## src/rtl/hw_config_pkg.sv

```systemverilog
// Shared configuration for the instruction fetch path: widths, memory timing,
// instruction word type and fetch-state encoding.
package hw_config_pkg;

    localparam int INSTR_L              = 32;
    localparam int INSTR_MEM_ADDR_L     = 14;
    localparam int INSTR_MEM_RD_LATENCY = 1;

    typedef logic [INSTR_L-1:0] instr_t;

    typedef enum logic [1:0] {
        IDLE  = 2'd0,
        FETCH = 2'd1,
        DRAIN = 2'd2
    } fetch_state_e;

endpackage

```

## src/rtl/instr_prefetch_fifo.sv

```systemverilog
// Synchronous show-ahead FIFO holding prefetched instructions; the head word is
// visible on rdata_o whenever empty_o is low. Storage is not reset.
module instr_prefetch_fifo #(
    parameter int WIDTH = 32,
    parameter int DEPTH = 4
) (
    input  logic                   clk_i,
    input  logic                   rst_i,
    input  logic                   flush_i,
    input  logic                   push_i,
    input  logic [WIDTH-1:0]       wdata_i,
    input  logic                   pop_i,
    output logic [WIDTH-1:0]       rdata_o,
    output logic                   empty_o,
    output logic [$clog2(DEPTH):0] count_o
);

    localparam int PTR_W = $clog2(DEPTH);
    localparam logic [PTR_W-1:0] PTR_ONE  = PTR_W'(1);
    localparam logic [PTR_W:0]   CNT_ONE  = (PTR_W+1)'(1);
    localparam logic [PTR_W:0]   CNT_FULL = (PTR_W+1)'(DEPTH);

    logic [WIDTH-1:0] mem_q [DEPTH];
    logic [PTR_W-1:0] wr_ptr_q, wr_ptr_d;
    logic [PTR_W-1:0] rd_ptr_q, rd_ptr_d;
    logic [PTR_W:0]   cnt_q, cnt_d;
    logic             do_push, do_pop;

    assign do_push = push_i && (cnt_q != CNT_FULL);
    assign do_pop  = pop_i && (cnt_q != '0);

    always_comb begin
        wr_ptr_d = wr_ptr_q;
        rd_ptr_d = rd_ptr_q;
        cnt_d    = cnt_q;
        if (do_push) wr_ptr_d = wr_ptr_q + PTR_ONE;
        if (do_pop)  rd_ptr_d = rd_ptr_q + PTR_ONE;
        if (do_push && !do_pop)      cnt_d = cnt_q + CNT_ONE;
        else if (!do_push && do_pop) cnt_d = cnt_q - CNT_ONE;
        // Flush wins over any push/pop in the same cycle.
        if (flush_i) begin
            wr_ptr_d = '0;
            rd_ptr_d = '0;
            cnt_d    = '0;
        end
    end

    always_ff @(posedge clk_i) begin
        if (rst_i) begin
            wr_ptr_q <= '0;
            rd_ptr_q <= '0;
            cnt_q    <= '0;
        end else begin
            wr_ptr_q <= wr_ptr_d;
            rd_ptr_q <= rd_ptr_d;
            cnt_q    <= cnt_d;
        end
    end

    always_ff @(posedge clk_i) begin
        if (do_push && !flush_i) mem_q[wr_ptr_q] <= wdata_i;
    end

    assign rdata_o = mem_q[rd_ptr_q];
    assign empty_o = (cnt_q == '0);
    assign count_o = cnt_q;

endmodule

```

## src/rtl/instr_fetch_unit.sv

```systemverilog
// Instruction fetch unit: issues sequential instruction-memory reads for a
// start/count program and streams the returned words to decode through a prefetch FIFO.
module instr_fetch_unit #(
    parameter int INSTR_L          = hw_config_pkg::INSTR_L,
    parameter int INSTR_MEM_ADDR_L = hw_config_pkg::INSTR_MEM_ADDR_L,
    parameter int FIFO_DEPTH       = 4
) (
    input  logic                        clk,
    input  logic                        rst,
    input  logic                        start,
    input  logic [INSTR_MEM_ADDR_L-1:0] start_addr,
    input  logic [INSTR_MEM_ADDR_L:0]   n_instr,
    input  logic                        abort,
    output logic                        busy,
    output logic                        done,
    output logic                        mem_rd_en,
    output logic [INSTR_MEM_ADDR_L-1:0] mem_rd_addr,
    input  logic [INSTR_L-1:0]          mem_rd_data,
    output logic [INSTR_L-1:0]          instr_out,
    output logic                        instr_vld,
    input  logic                        instr_rdy
);

    import hw_config_pkg::*;

    localparam int LAT   = INSTR_MEM_RD_LATENCY;
    localparam int CNT_W = $clog2(FIFO_DEPTH) + 1;
    localparam logic [INSTR_MEM_ADDR_L-1:0] ADDR_ONE = INSTR_MEM_ADDR_L'(1);
    localparam logic [INSTR_MEM_ADDR_L:0]   NUM_ONE  = (INSTR_MEM_ADDR_L+1)'(1);

    fetch_state_e state_q, state_d;
    logic [INSTR_MEM_ADDR_L-1:0] addr_q, addr_d;
    logic [INSTR_MEM_ADDR_L:0]   rem_q, rem_d;    // reads still to issue
    logic [INSTR_MEM_ADDR_L:0]   left_q, left_d;  // handshakes still to see
    logic                        done_q, done_d;
    logic [LAT-1:0]              pipe_q, pipe_d;  // one bit per outstanding read
    logic [CNT_W-1:0]            fifo_cnt;
    logic                        fifo_empty;
    logic                        rd_en, hs, flush;
    int                          inflight;

    always_comb begin
        inflight = 0;
        for (int i = 0; i < LAT; i++) inflight += int'(pipe_q[i]);
    end

    assign hs = instr_vld && instr_rdy;

    always_comb begin
        state_d = state_q;
        addr_d  = addr_q;
        rem_d   = rem_q;
        left_d  = left_q;
        done_d  = 1'b0;
        flush   = 1'b0;
        rd_en   = (state_q == FETCH) && ((int'(fifo_cnt) + inflight) < FIFO_DEPTH);

        if (rd_en) begin
            addr_d = addr_q + ADDR_ONE;
            rem_d  = rem_q - NUM_ONE;
        end
        if (hs) left_d = left_q - NUM_ONE;

        unique case (state_q)
            IDLE: begin
                if (start) begin
                    if (n_instr == '0) begin
                        done_d = 1'b1;
                    end else begin
                        state_d = FETCH;
                        addr_d  = start_addr;
                        rem_d   = n_instr;
                        left_d  = n_instr;
                    end
                end
            end
            FETCH: begin
                if (rd_en && rem_q == NUM_ONE) state_d = DRAIN;
            end
            DRAIN: begin
                if (hs && left_q == NUM_ONE) begin
                    state_d = IDLE;
                    done_d  = 1'b1;
                end
            end
            default: state_d = IDLE;
        endcase

        // Abort overrides everything, including a same-cycle start.
        if (abort) begin
            state_d = IDLE;
            done_d  = 1'b0;
            flush   = 1'b1;
        end
    end

    always_comb begin
        pipe_d    = pipe_q;
        pipe_d[0] = rd_en;
        for (int i = 1; i < LAT; i++) pipe_d[i] = pipe_q[i-1];
    end

    always_ff @(posedge clk) begin
        if (rst) begin
            state_q <= IDLE;
            addr_q  <= '0;
            rem_q   <= '0;
            left_q  <= '0;
            done_q  <= 1'b0;
            pipe_q  <= '0;
        end else begin
            state_q <= state_d;
            addr_q  <= addr_d;
            rem_q   <= rem_d;
            left_q  <= left_d;
            done_q  <= done_d;
            pipe_q  <= flush ? '0 : pipe_d;
        end
    end

    instr_prefetch_fifo #(
        .WIDTH (INSTR_L),
        .DEPTH (FIFO_DEPTH)
    ) u_fifo (
        .clk_i   (clk),
        .rst_i   (rst),
        .flush_i (flush),
        .push_i  (pipe_q[LAT-1]),
        .wdata_i (mem_rd_data),
        .pop_i   (hs),
        .rdata_o (instr_out),
        .empty_o (fifo_empty),
        .count_o (fifo_cnt)
    );

    assign instr_vld   = !fifo_empty;
    assign busy        = (state_q != IDLE);
    assign done        = done_q;
    assign mem_rd_en   = rd_en;
    assign mem_rd_addr = addr_q;

endmodule

```

## config.mk

```make
export PLATFORM = ihp-sg13g2
export DESIGN_NAME = instr_fetch_unit
export DESIGN_NICKNAME = d
export VERILOG_FILES = /design/src/rtl/hw_config_pkg.sv /design/src/rtl/instr_prefetch_fifo.sv /design/src/rtl/instr_fetch_unit.sv
export SDC_FILE = /design/constraint.sdc
export NUM_CORES = 1
export LEC_CHECK = 0
export ABC_AREA = 1
export BUFFER_PORTS_ARGS = -buffer_cell sg13g2_buf_2
export CAP_MARGIN = 15
export CORE_UTILIZATION = 49
export CTS_CLUSTER_DIAMETER = 200
export DETAILED_ROUTE_END_ITERATION = 10
export PLACE_DENSITY_LB_ADDON = 0.1
export SLEW_MARGIN = 40
export SYNTH_ARGS = -nofsm -noshare
export SYNTH_HDL_FRONTEND = slang
export SYNTH_SLANG_ARGS = --single-unit
```

## constraint.sdc

```tcl
create_clock -name clk -period 2.8 [get_ports clk]
set_clock_uncertainty 0.15 [all_clocks]
set_input_delay 0.56 -clock clk [delete_from_list [all_inputs] [get_ports clk]]
set_output_delay 0.56 -clock clk [all_outputs]
set_load 0.02 [all_outputs]
```

==> results of run 1 <==
## synth_stat cells (all sizes together)
| cell type | n |
|---|---|
| xor2 | 1 |
| dfrbpq | 185 |
| nor3 | 18 |
| inv | 80 |
| tiehi | 1 |
| xnor2 | 9 |
| nand2b | 6 |
| buf | 64 |
| nand4 | 9 |
| o21ai | 174 |
| a21oi | 121 |
| nor4 | 9 |
| nand3b | 2 |
| and2 | 3 |
| nor2b | 19 |
| nand2 | 235 |
| nand3 | 11 |
| a21o | 3 |
| nor2 | 37 |
| a22oi | 32 |
## worst max-delay path, delay by kind of cell (launching register included)
kind            cells  cell delay, ns
compound gates      2            0.19
flops               1            0.25
buf+inv             5            0.82
## final cells by class
class | count | area (µm²) | share of cell area, %
Sequential cell | 185 | 9060 | 45.2
Multi-Input combinational cell | 689 | 5990 | 29.9
Timing Repair Buffer | 201 | 1670 | 8.33
Clock buffer | 49 | 1500 | 7.50
Tie cell | 185 | 1340 | 6.70
Inverter | 80 | 441 | 2.20
Clock inverter | 7 | 38.1 | 0.190
## metal layers
metal	track usage (%)	routed length (µm)	vias up
Metal1	-	-	4128
Metal2	20.9	16000	3272
Metal3	14.1	13300	84
Metal4	0	395	0
Metal5	0	0	-
## kinds of logic after synthesis
| group | after synthesis | share of synthesized area (%) |
|---|---|---|
| compound gates | 330 | 19.2 |
| xor+xnor | 10 | 0.908 |
| buf+inv | 144 | 5.76 |
| flops | 185 | 56.7 |
| other cells | 1 | 0.0454 |
| simple gates | 349 | 17.4 |
## metrics by stage
stage | cell area (µm²) | util [%] | power, mW | instances | setup slack [ns]
detailed placement | 18500 | 57.9 | 4.36 | 1340 | 0.639
global placement | 18500 | 57.9 | 4.35 | 1340 | 0.670
finish | 20000 | 62.7 | 6.85 | 1396 | 0.449
floorplan | 17300 | - | 4.16 | 1203 | 0.980
global route | 20000 | 62.7 | 7.08 | 1396 | 0.207
CTS | 20000 | 62.7 | 6.90 | 1396 | 0.419
## path summary, 6_finish.rpt
| check | endpoint | depth (start not counted) | startpoint | slack (ns) |
|---|---|---|---|---|
| worst max register to register | mem_rd_addr[13] | 11 | state_q[0] | 0.62 |
| worst min-delay path | u_fifo.count_o[2] | 1 | u_fifo.count_o[2] | 0.13 |
| worst min register to register | u_fifo.count_o[2] | 1 | u_fifo.count_o[2] | 0.13 |
| worst max-delay path | instr_out[9] | 7 | flop | 0.45 |
## state kept, by name, indices dropped and copies added (netlist names), named ones only
register         cells
u_fifo.mem_q       128
left_q              15
rem_q               15
mem_rd_addr         14
u_fifo.count_o       3
state_q              2
u_fifo.rd_ptr_q      2
u_fifo.wr_ptr_q      2
done                 1
pipe_q               1
## where the power goes
| group | internal, mW | total [mW] | switching (mW) |
|---|---|---|---|
| combinational | 0.189 | 0.488 | 0.299 |
| sequential | 3.78 | 3.84 | 0.0579 |
| clock | 1.70 | 2.53 | 0.824 |
==> flow_summary.json, run 1 <==
{
  "p_leak_nw": 846,
  "cts_root_buffer": "buf_8",
  "ys_types": 27,
  "firstDrtPassIters": 4,
  "grt_pass1_wl_mm": 47.1,
  "rsz0062_at_grt": "false",
  "cp.arrival_ns": 1.64,
  "fp.dieW_um": 216,
  "critical_path_class": "reg2out",
  "h-tree-depth": 5,
  "synthTopCellsByArea": "dfrbpq_1 (57%), nand2_1 (11%), o21ai_1 (9.9%)",
  "clock-sinks": 185,
  "finalSetupViolCount": 0,
  "cp_max_fo": 8,
  "num_rows": 47,
  "max_freq_mhz": 425,
  "detail_route.vias_per_cell": 5.36,
  "insertion_delay_ns": 0.38,
  "first_iter_violations": 279,
  "synth_largest_type_area_fraction_pct": 56.7,
  "num-fill-cells": 1694,
  "syn_area_um2": 16000,
  "slowest_delay_ns": 0.25,
  "slowest_stage": "dfrbpq_1",
  "area_delta_synth_final_pct": 25.5,
  "postCtsSetupRepairBufs": 0,
  "drive_above_1_share_pct": 12.8,
  "antenna_found_initial": 0,
  "setup_tns_ns": 0,
  "yosysSeqAreaShare_pct": 56.7,
  "maxCapViolCount": 0,
  "core_um2": 32000,
  "diodes": 0,
  "wl_mm": 29.7,
  "die_area_um2": 46500,
  "ios": 116,
  "final_common_cell": "nand2_1",
  "tightest_slew_ns": 0.459,
  "clock_path_buffers": 3,
  "num_vias": 7484,
  "start_util_pct": 50.0,
  "violations": "max-fanout violations",
  "layout_common_cells": "nand2_1 (233), dfrbpq_1 (185), tiehi (185)",
  "grt_remaining_overflow": 0,
  "dpl.hpwl_mm": 23.1,
  "grt_max_degree": 17,
  "die_y_um": 216,
  "crit_path_end_kind": "output pin",
  "cts_made_buffers": 49,
  "track_usage_pct": 8.59,
  "min_path_type": "reg2reg",
  "hold_buffers": 0,
  "cts-resized-gates": 0,
  "place_congestion": 0.519,
  "hold_viol_final": 0,
  "period_minus_slack_ns": 2.35,
  "maxSlewHeadroom_pct": 81.7,
  "wl_per_cell_um": 21.3,
  "drcViolationCount": 0,
  "drtAntennaViolNets": 0,
  "powerDensity_nw_per_um2": 342,
  "status": "finished with violations",
  "cp_common_cell": "buf_1",
  "cts.clk_slew.worst_paths_ns": 0.03,
  "cts_tree": "done",
  "yosysTopAreaCell": "dfrbpq_1",
  "slew_viol_final": 0,
  "syn_area_per_cell_um2": 15.7,
  "path_cells": "buf_1, buf_1, buf_1, buf_1, a21oi_1, a22oi_1, buf_2",
  "crit_path_start_kind": "flop",
  "nets": 1457,
  "period_share_pct": 84.0,
  "synth_cells": 1019,
  "grt_pass1_vias": 7808,
  "yosys_register_bits": 185,
  "vdd_ir_drop_max_uv": 5110,
  "num_tap_cells": 0,
  "drv_fanout": 1,
  "ys_warn_count": 1,
  "holdWs_ns": 0.131,
  "io_buffers": 115,
  "crit_required_ns": 2.09
}
Note: power is estimated with default switching activity, not from simulation.
==> inputs of run 2 (changes only) <==
==> constraint.sdc (replaced) <==
create_clock -name clk -period 2.1 [get_ports clk]
set_clock_uncertainty 0.15 [all_clocks]
set_input_delay 0.42 -clock clk [delete_from_list [all_inputs] [get_ports clk]]
set_output_delay 0.42 -clock clk [all_outputs]
set_load 0.02 [all_outputs]
==> run 2 against run 1 <==
  * The flow still finishes with violations (max-fanout violations)
  * Wire length fell by 0.77%
  * Die area did not move
  * Via count rose by 0.63%
  * Non-clock buffer count rose by 14
  * Cell count rose by 1.0%
  * First-iteration DRC count rose by 22%
  * Combinational power rose by 34%
  * Clock-buffer cell count did not move
  * Clock power rose by 33%
  * Core utilization rose by 0.45 points
  * Sequential share of layout area fell by 0.31 points
  * Register-to-register slack got worse by 0.41 ns
==> flow_summary.json, run 2 (synthesis results as in run 1) <==
{
  "status": "finished with violations",
  "final_common_cell": "nand2_1",
  "reg2reg_from": "state_q[0]",
  "slew_viol_final": 0,
  "crit_required_ns": 1.53,
  "slowest_delay_ns": 0.24,
  "finalSetupViolCount": 0,
  "nets": 1471,
  "h-tree-depth": 5,
  "start_util_pct": 50.0,
  "area_delta_synth_final_pct": 26.4,
  "firstDrtPassIters": 4,
  "dpl.hpwl_mm": 22.9,
  "holdCritStartpoint": "rst",
  "largest_reg_flops": 128,
  "drv_fanout": 1,
  "die_area_um2": 46500,
  "violations": "max-fanout violations",
  "drtAntennaViolNets": 0,
  "dp.cells": 1351,
  "cp.arrival_ns": 1.38,
  "cts_root_buffer": "buf_8",
  "combPwrFrac_pct": 7.2,
  "hold_viol_final": 0,
  "grt_pass1_wl_mm": 47.0,
  "num_vias": 7531,
  "diodes": 0,
  "grt_pass1_vias": 7835,
  "grt_remaining_overflow": 0,
  "vdd_ir_drop_max_uv": 6240,
  "clock_path_buffers": 3,
  "intPower_mw": 7.56,
  "ios": 116,
  "grt_max_degree": 17,
  "crit_end": "instr_out[23]",
  "rsz0062_at_grt": "true",
  "wl_mm": 29.4,
  "crit_path_start_kind": "flop",
  "dr_wl_metal3_mm": 13.0,
  "detail_route.vias_per_cell": 5.34,
  "cts.clk_slew.worst_paths_ns": 0.03,
  "die_y_um": 216,
  "num_rows": 47,
  "layout_common_cells": "nand2_1 (233), tiehi (185), dfrbpq_1 (184)",
  "track_usage_pct": 8.51,
  "fp.dieW_um": 216,
  "maxCapViolCount": 0,
  "p_leak_nw": 840,
  "crit_path_end_kind": "output pin",
  "wl_per_cell_um": 20.9,
  "critical_path_class": "reg2out",
  "period_minus_slack_ns": 1.95,
  "num_tap_cells": 0,
  "cts_made_buffers": 49,
  "route.top_layer_used": "Metal4",
  "antenna_found_initial": 0,
  "p_sw_share_pct": 17.2,
  "period_share_pct": 92.9,
  "hold_buffers": 0,
  "wl_metal2_mm": 15.9,
  "path_cells": "buf_1, buf_1, buf_2, a21oi_1, a22oi_1, buf_2",
  "p_seq_share_pct": 56.0,
  "final_cell_count_no_fill": 1410,
  "clock-sinks": 185,
  "first_iter_violations": 341,
  "tightest_slew_ns": 0.395,
  "wl_metal4_um": 461,
  "r2r_slack_ns": 0.21,
  "fin_area_um2": 20200,
  "io_buffers": 115,
  "maxSlewHeadroom_pct": 84.3,
  "slowest_stage": "dfrbpq_1",
  "place_congestion": 0.523,
  "drive_above_1_share_pct": 13.9,
  "reg2reg_to": "rem_q[14]",
  "min_path_type": "in2reg",
  "switching_power_mw": 1.57,
  "place_area_um2": 18600,
  "insertion_delay_ns": 0.37,
  "core_um2": 32000,
  "powerDensity_nw_per_um2": 452,
  "ff2ff_path_depth": 12,
  "max_freq_mhz": 512,
  "cts_tree": "done",
  "p_total_mw": 9.13,
  "cp_max_fo": 8,
  "reg_top3": "u_fifo.mem_q: 128 flops, left_q: 15 flops, rem_q: 15 flops",
  "clock_power_share_pct": 36.8,
  "top_register": "u_fifo.mem_q",
  "drcViolationCount": 0
}
## run 2: cell types whose count changed in the layout (fill, tap and decap cells not counted), sizes merged
cell / before / now
buf: 250 / 264
## run 2: layout make-up
class | count | area (µm²)
Fill cell | 1679 | 11800
Sequential cell | 185 | 9060
Multi-Input combinational cell | 689 | 5990
Timing Repair Buffer | 215 | 1810
Clock buffer | 49 | 1500
Tie cell | 185 | 1340
Inverter | 80 | 441
Clock inverter | 7 | 38.1
## run 2: worst min path at each step
stage                     cells after the start  slack (ns)                  end
after floorplan                               1        0.11    u_fifo.count_o[2]
after global placement                        2        0.13  u_fifo.mem_q[0][20]
after detailed placement                      2        0.13   u_fifo.mem_q[0][5]
after CTS                                     2        0.08            rem_q[14]
after global routing                          2        0.08            rem_q[14]
final                                         2        0.09            rem_q[12]
## run 2: power groups by stage
stage | Combinational, mW | Clock (mW) | Sequential, mW
3_3_place_gp | 0.647 | 0 | 5.15
5_1_grt | 0.735 | 3.55 | 5.13
4_1_cts | 0.659 | 3.41 | 5.11
2_1_floorplan | 0.398 | 0 | 5.14
6_report | 0.654 | 3.36 | 5.11
3_5_place_dp | 0.655 | 0 | 5.15
## run 2: per-layer routing
layer	global-route usage, %	vias to the layer above
Metal4	0	0
Metal3	13.7	87
Metal1	-	4144
Metal5	0	-
Metal2	21.0	3300
## run 2: repair_timing
item	4_1_cts	5_1_grt
cloned	0	0
pin swaps	0	1
resized for setup	1	9
setup buffers	0	3
hold endpoints to repair	0	0
setup endpoints to repair	1	22
## run 2: critical path: cells and delay by family (launching register included)
kind,cells,cell delay [ns]
buf+inv,4,0.58
flops,1,0.24
compound gates,2,0.19
## run 2: metrics by stage
stage / setup WS (ns) / util, % / TNS, ns / hold WS, ns
after detailed placement: 0.135 / 58.2 / 0 / 0.131
after global placement: 0.214 / 58.2 / 0 / 0.127
after CTS: 0.00486 / 63.0 / 0 / 0.0829
after floorplan: 0.306 / - / 0 / 0.110
final: 0.148 / 63.1 / 0 / 0.0932
after global routing: -0.00178 / 63.1 / -0.00178 / 0.0758
==> inputs of run 3 (changes only) <==
--- a/config.mk
+++ b/config.mk
@@ -6,12 +6,14 @@
 export NUM_CORES = 1
 export LEC_CHECK = 0
 export ABC_AREA = 1
+export ABC_CLOCK_PERIOD_IN_PS = 2100
 export BUFFER_PORTS_ARGS = -buffer_cell sg13g2_buf_2
 export CAP_MARGIN = 15
 export CORE_UTILIZATION = 49
 export CTS_CLUSTER_DIAMETER = 200
 export DETAILED_ROUTE_END_ITERATION = 10
 export PLACE_DENSITY_LB_ADDON = 0.1
+export SETUP_SLACK_MARGIN = 0.4
 export SLEW_MARGIN = 40
 export SYNTH_ARGS = -nofsm -noshare
 export SYNTH_HDL_FRONTEND = slang
==> run 3 against run 2 <==
  * The flow still finishes with violations (max-fanout violations)
  * Critical path depth is 12 higher
  * Core utilization grew 6.0 points
  * Cell count increased by 4.5%
  * Critical path type is now reg2reg
  * Largest power group unchanged
==> flow_summary.json, run 3 (synthesis results as in run 1) <==
{
  "place_area_um2": 18600,
  "reg2reg_from": "u_fifo.count_o[0]",
  "detail_route.vias_per_cell": 5.40,
  "die_y_um": 216,
  "ios": 116,
  "grt_use_metal4_pct": 0.0381,
  "wl_metal4_um": 799,
  "crit_path_end_kind": "flop",
  "final_cell_count_no_fill": 1474,
  "ff_latch_area_um2": 9070,
  "num_tap_cells": 0,
  "cts_made_buffers": 49,
  "reg_top3": "u_fifo.mem_q: 128 flops, left_q: 15 flops, rem_q: 15 flops",
  "period_share_pct": 85.2,
  "nets": 1534,
  "grt_pass1_vias": 7930,
  "crit_required_ns": 2.20,
  "wl_mm": 32.2,
  "drv_fanout": 1,
  "cts.clk_slew.worst_paths_ns": 0.03,
  "intPower_mw": 7.59,
  "clock-sinks": 185,
  "critical_path_class": "reg2reg",
  "num-fill-cells": 1532,
  "grt_max_degree": 17,
  "switching_power_mw": 1.61,
  "wl_metal2_mm": 17.5,
  "top_register": "u_fifo.mem_q",
  "start_util_pct": 50.0,
  "cts_root_buffer": "buf_8",
  "violations": "max-fanout violations",
  "wl_per_cell_um": 21.9,
  "grt_pass1_wl_mm": 48.3,
  "cp.arrival_ns": 1.89,
  "status": "finished with violations",
  "min_path_type": "in2reg",
  "finalSetupViolCount": 0,
  "multi_input_area_um2": 6370,
  "maxCapViolCount": 0,
  "track_usage_pct": 8.75,
  "period_minus_slack_ns": 1.79,
  "antenna_found_initial": 0,
  "maxSlewHeadroom_pct": 83.4,
  "die_area_um2": 46500,
  "largest_reg_flops": 128,
  "num_rows": 47,
  "tightest_slew_ns": 0.417,
  "hold_viol_final": 0,
  "first_iter_violations": 341,
  "num_vias": 7964,
  "insertion_delay_ns": 0.37,
  "startpoint": "u_fifo.count_o[0]",
  "cts_tree": "done",
  "powerDensity_nw_per_um2": 416,
  "grtUsagemetal2_pct": 21.6,
  "gr-max-usage-layer": "Metal2",
  "setup_tns_ns": 0,
  "holdCritStartpoint": "start_addr[12]",
  "hold_buffers": 0,
  "combPwrFrac_pct": 7.5,
  "p_leak_nw": 777,
  "layout_common_cells": "nand2_1 (204), tiehi (185), dfrbpq_1 (179)",
  "core_um2": 32000,
  "drcViolationCount": 0,
  "dr_wl_metal3_mm": 13.9,
  "io_buffers": 115,
  "drtAntennaViolNets": 0,
  "crit_path_start_kind": "flop",
  "p_seq_share_pct": 55.7,
  "diodes": 0,
  "drive_above_1_share_pct": 22.3,
  "p_total_mw": 9.20,
  "final_common_cell": "nand2_1",
  "clock_path_buffers": 3,
  "p_sw_share_pct": 17.5,
  "firstDrtPassIters": 5,
  "dp.cells": 1353,
  "fin_area_um2": 22100,
  "clock_power_share_pct": 36.8,
  "cp_max_fo": 5,
  "max_freq_mhz": 559,
  "fp.dieW_um": 216,
  "dpl.hpwl_mm": 23.0,
  "rsz0062_at_grt": "true",
  "vdd_ir_drop_max_uv": 8910,
  "h-tree-depth": 5,
  "place_congestion": 0.524,
  "grt_util_metal3_pct": 14.1,
  "grt_remaining_overflow": 0,
  "area_delta_synth_final_pct": 38.3,
  "slew_viol_final": 0,
  "utilization_pct": 69.1
}
## run 3: cell types whose count changed in the layout (fill, tap and decap cells not counted), moves of 16 or more
| cell | previous run | this run |
|---|---|---|
| a21oi_1 | 121 | 78 |
| a21oi_2 | 0 | 43 |
| buf_1 | 83 | 104 |
| buf_16 | 16 | 35 |
| buf_8 | 33 | 49 |
| nand2_1 | 233 | 204 |
| nand2_2 | 2 | 31 |
## run 3: final timing paths
path / endpoint / slack (ns) / cells past startpoint
setup / recovery: mem_rd_addr[2] / 0.31 / 18
setup reg to reg: mem_rd_addr[2] / 0.31 / 18
hold / removal: mem_rd_addr[12] / 0.11 / 3
hold reg to reg: u_fifo.mem_q[3][16] / 0.14 / 2
## run 3: critical path: stages (launching register included)
cell,delay (ns)
dfrbpq_2,0.20
nand3_1,0.06
nand4_1,0.14
buf_1,0.10
buf_1,0.07
buf_1,0.06
buf_2,0.07
buf_1,0.07
buf_1,0.06
buf_1,0.07
buf_1,0.07
buf_1,0.06
buf_1,0.06
buf_1,0.06
buf_1,0.07
buf_2,0.08
o21ai_1,0.09
nand2b_1,0.07
a21oi_1,0.07
## run 3: cell type report
class / instances / share of cell area (%)
tie cells: 185 / 6.08
flip-flops and latches: 185 / 41.1
clock inverters: 7 / 0.172
inverters: 80 / 2.10
clock buffers: 50 / 6.84
repair buffers: 278 / 14.9
multi-input cells: 689 / 28.8
## run 3: power by group through the flow
stage	combinational (mW)	sequential [mW]	clock, mW
floorplan	0.398	5.14	0
global placement	0.650	5.15	0
detailed placement	0.655	5.16	0
CTS	0.674	5.12	3.42
global route	0.771	5.13	3.56
finish	0.692	5.12	3.39
## run 3: per-stage QoR
stage | setup slack, ns | hold slack [ns]
after floorplan | 0.350 | 0.110
after global placement | 0.202 | 0.127
after detailed placement | 0.177 | 0.130
after CTS | 0.346 | 0.0888
after global routing | 0.206 | 0.0872
final | 0.311 | 0.106
## run 3: per-layer routing
metal   up-vias  share of wire [%]
Metal5        -              0.031
Metal1     4277                  -
Metal2     3536                 54
Metal3      149                 43
Metal4        2                2.5
## run 3: what timing repair did
action                     CTS  global route
pin swaps                   24            53
setup buffers               37            27
setup endpoints to repair   52           105
gates resized for setup     96           109
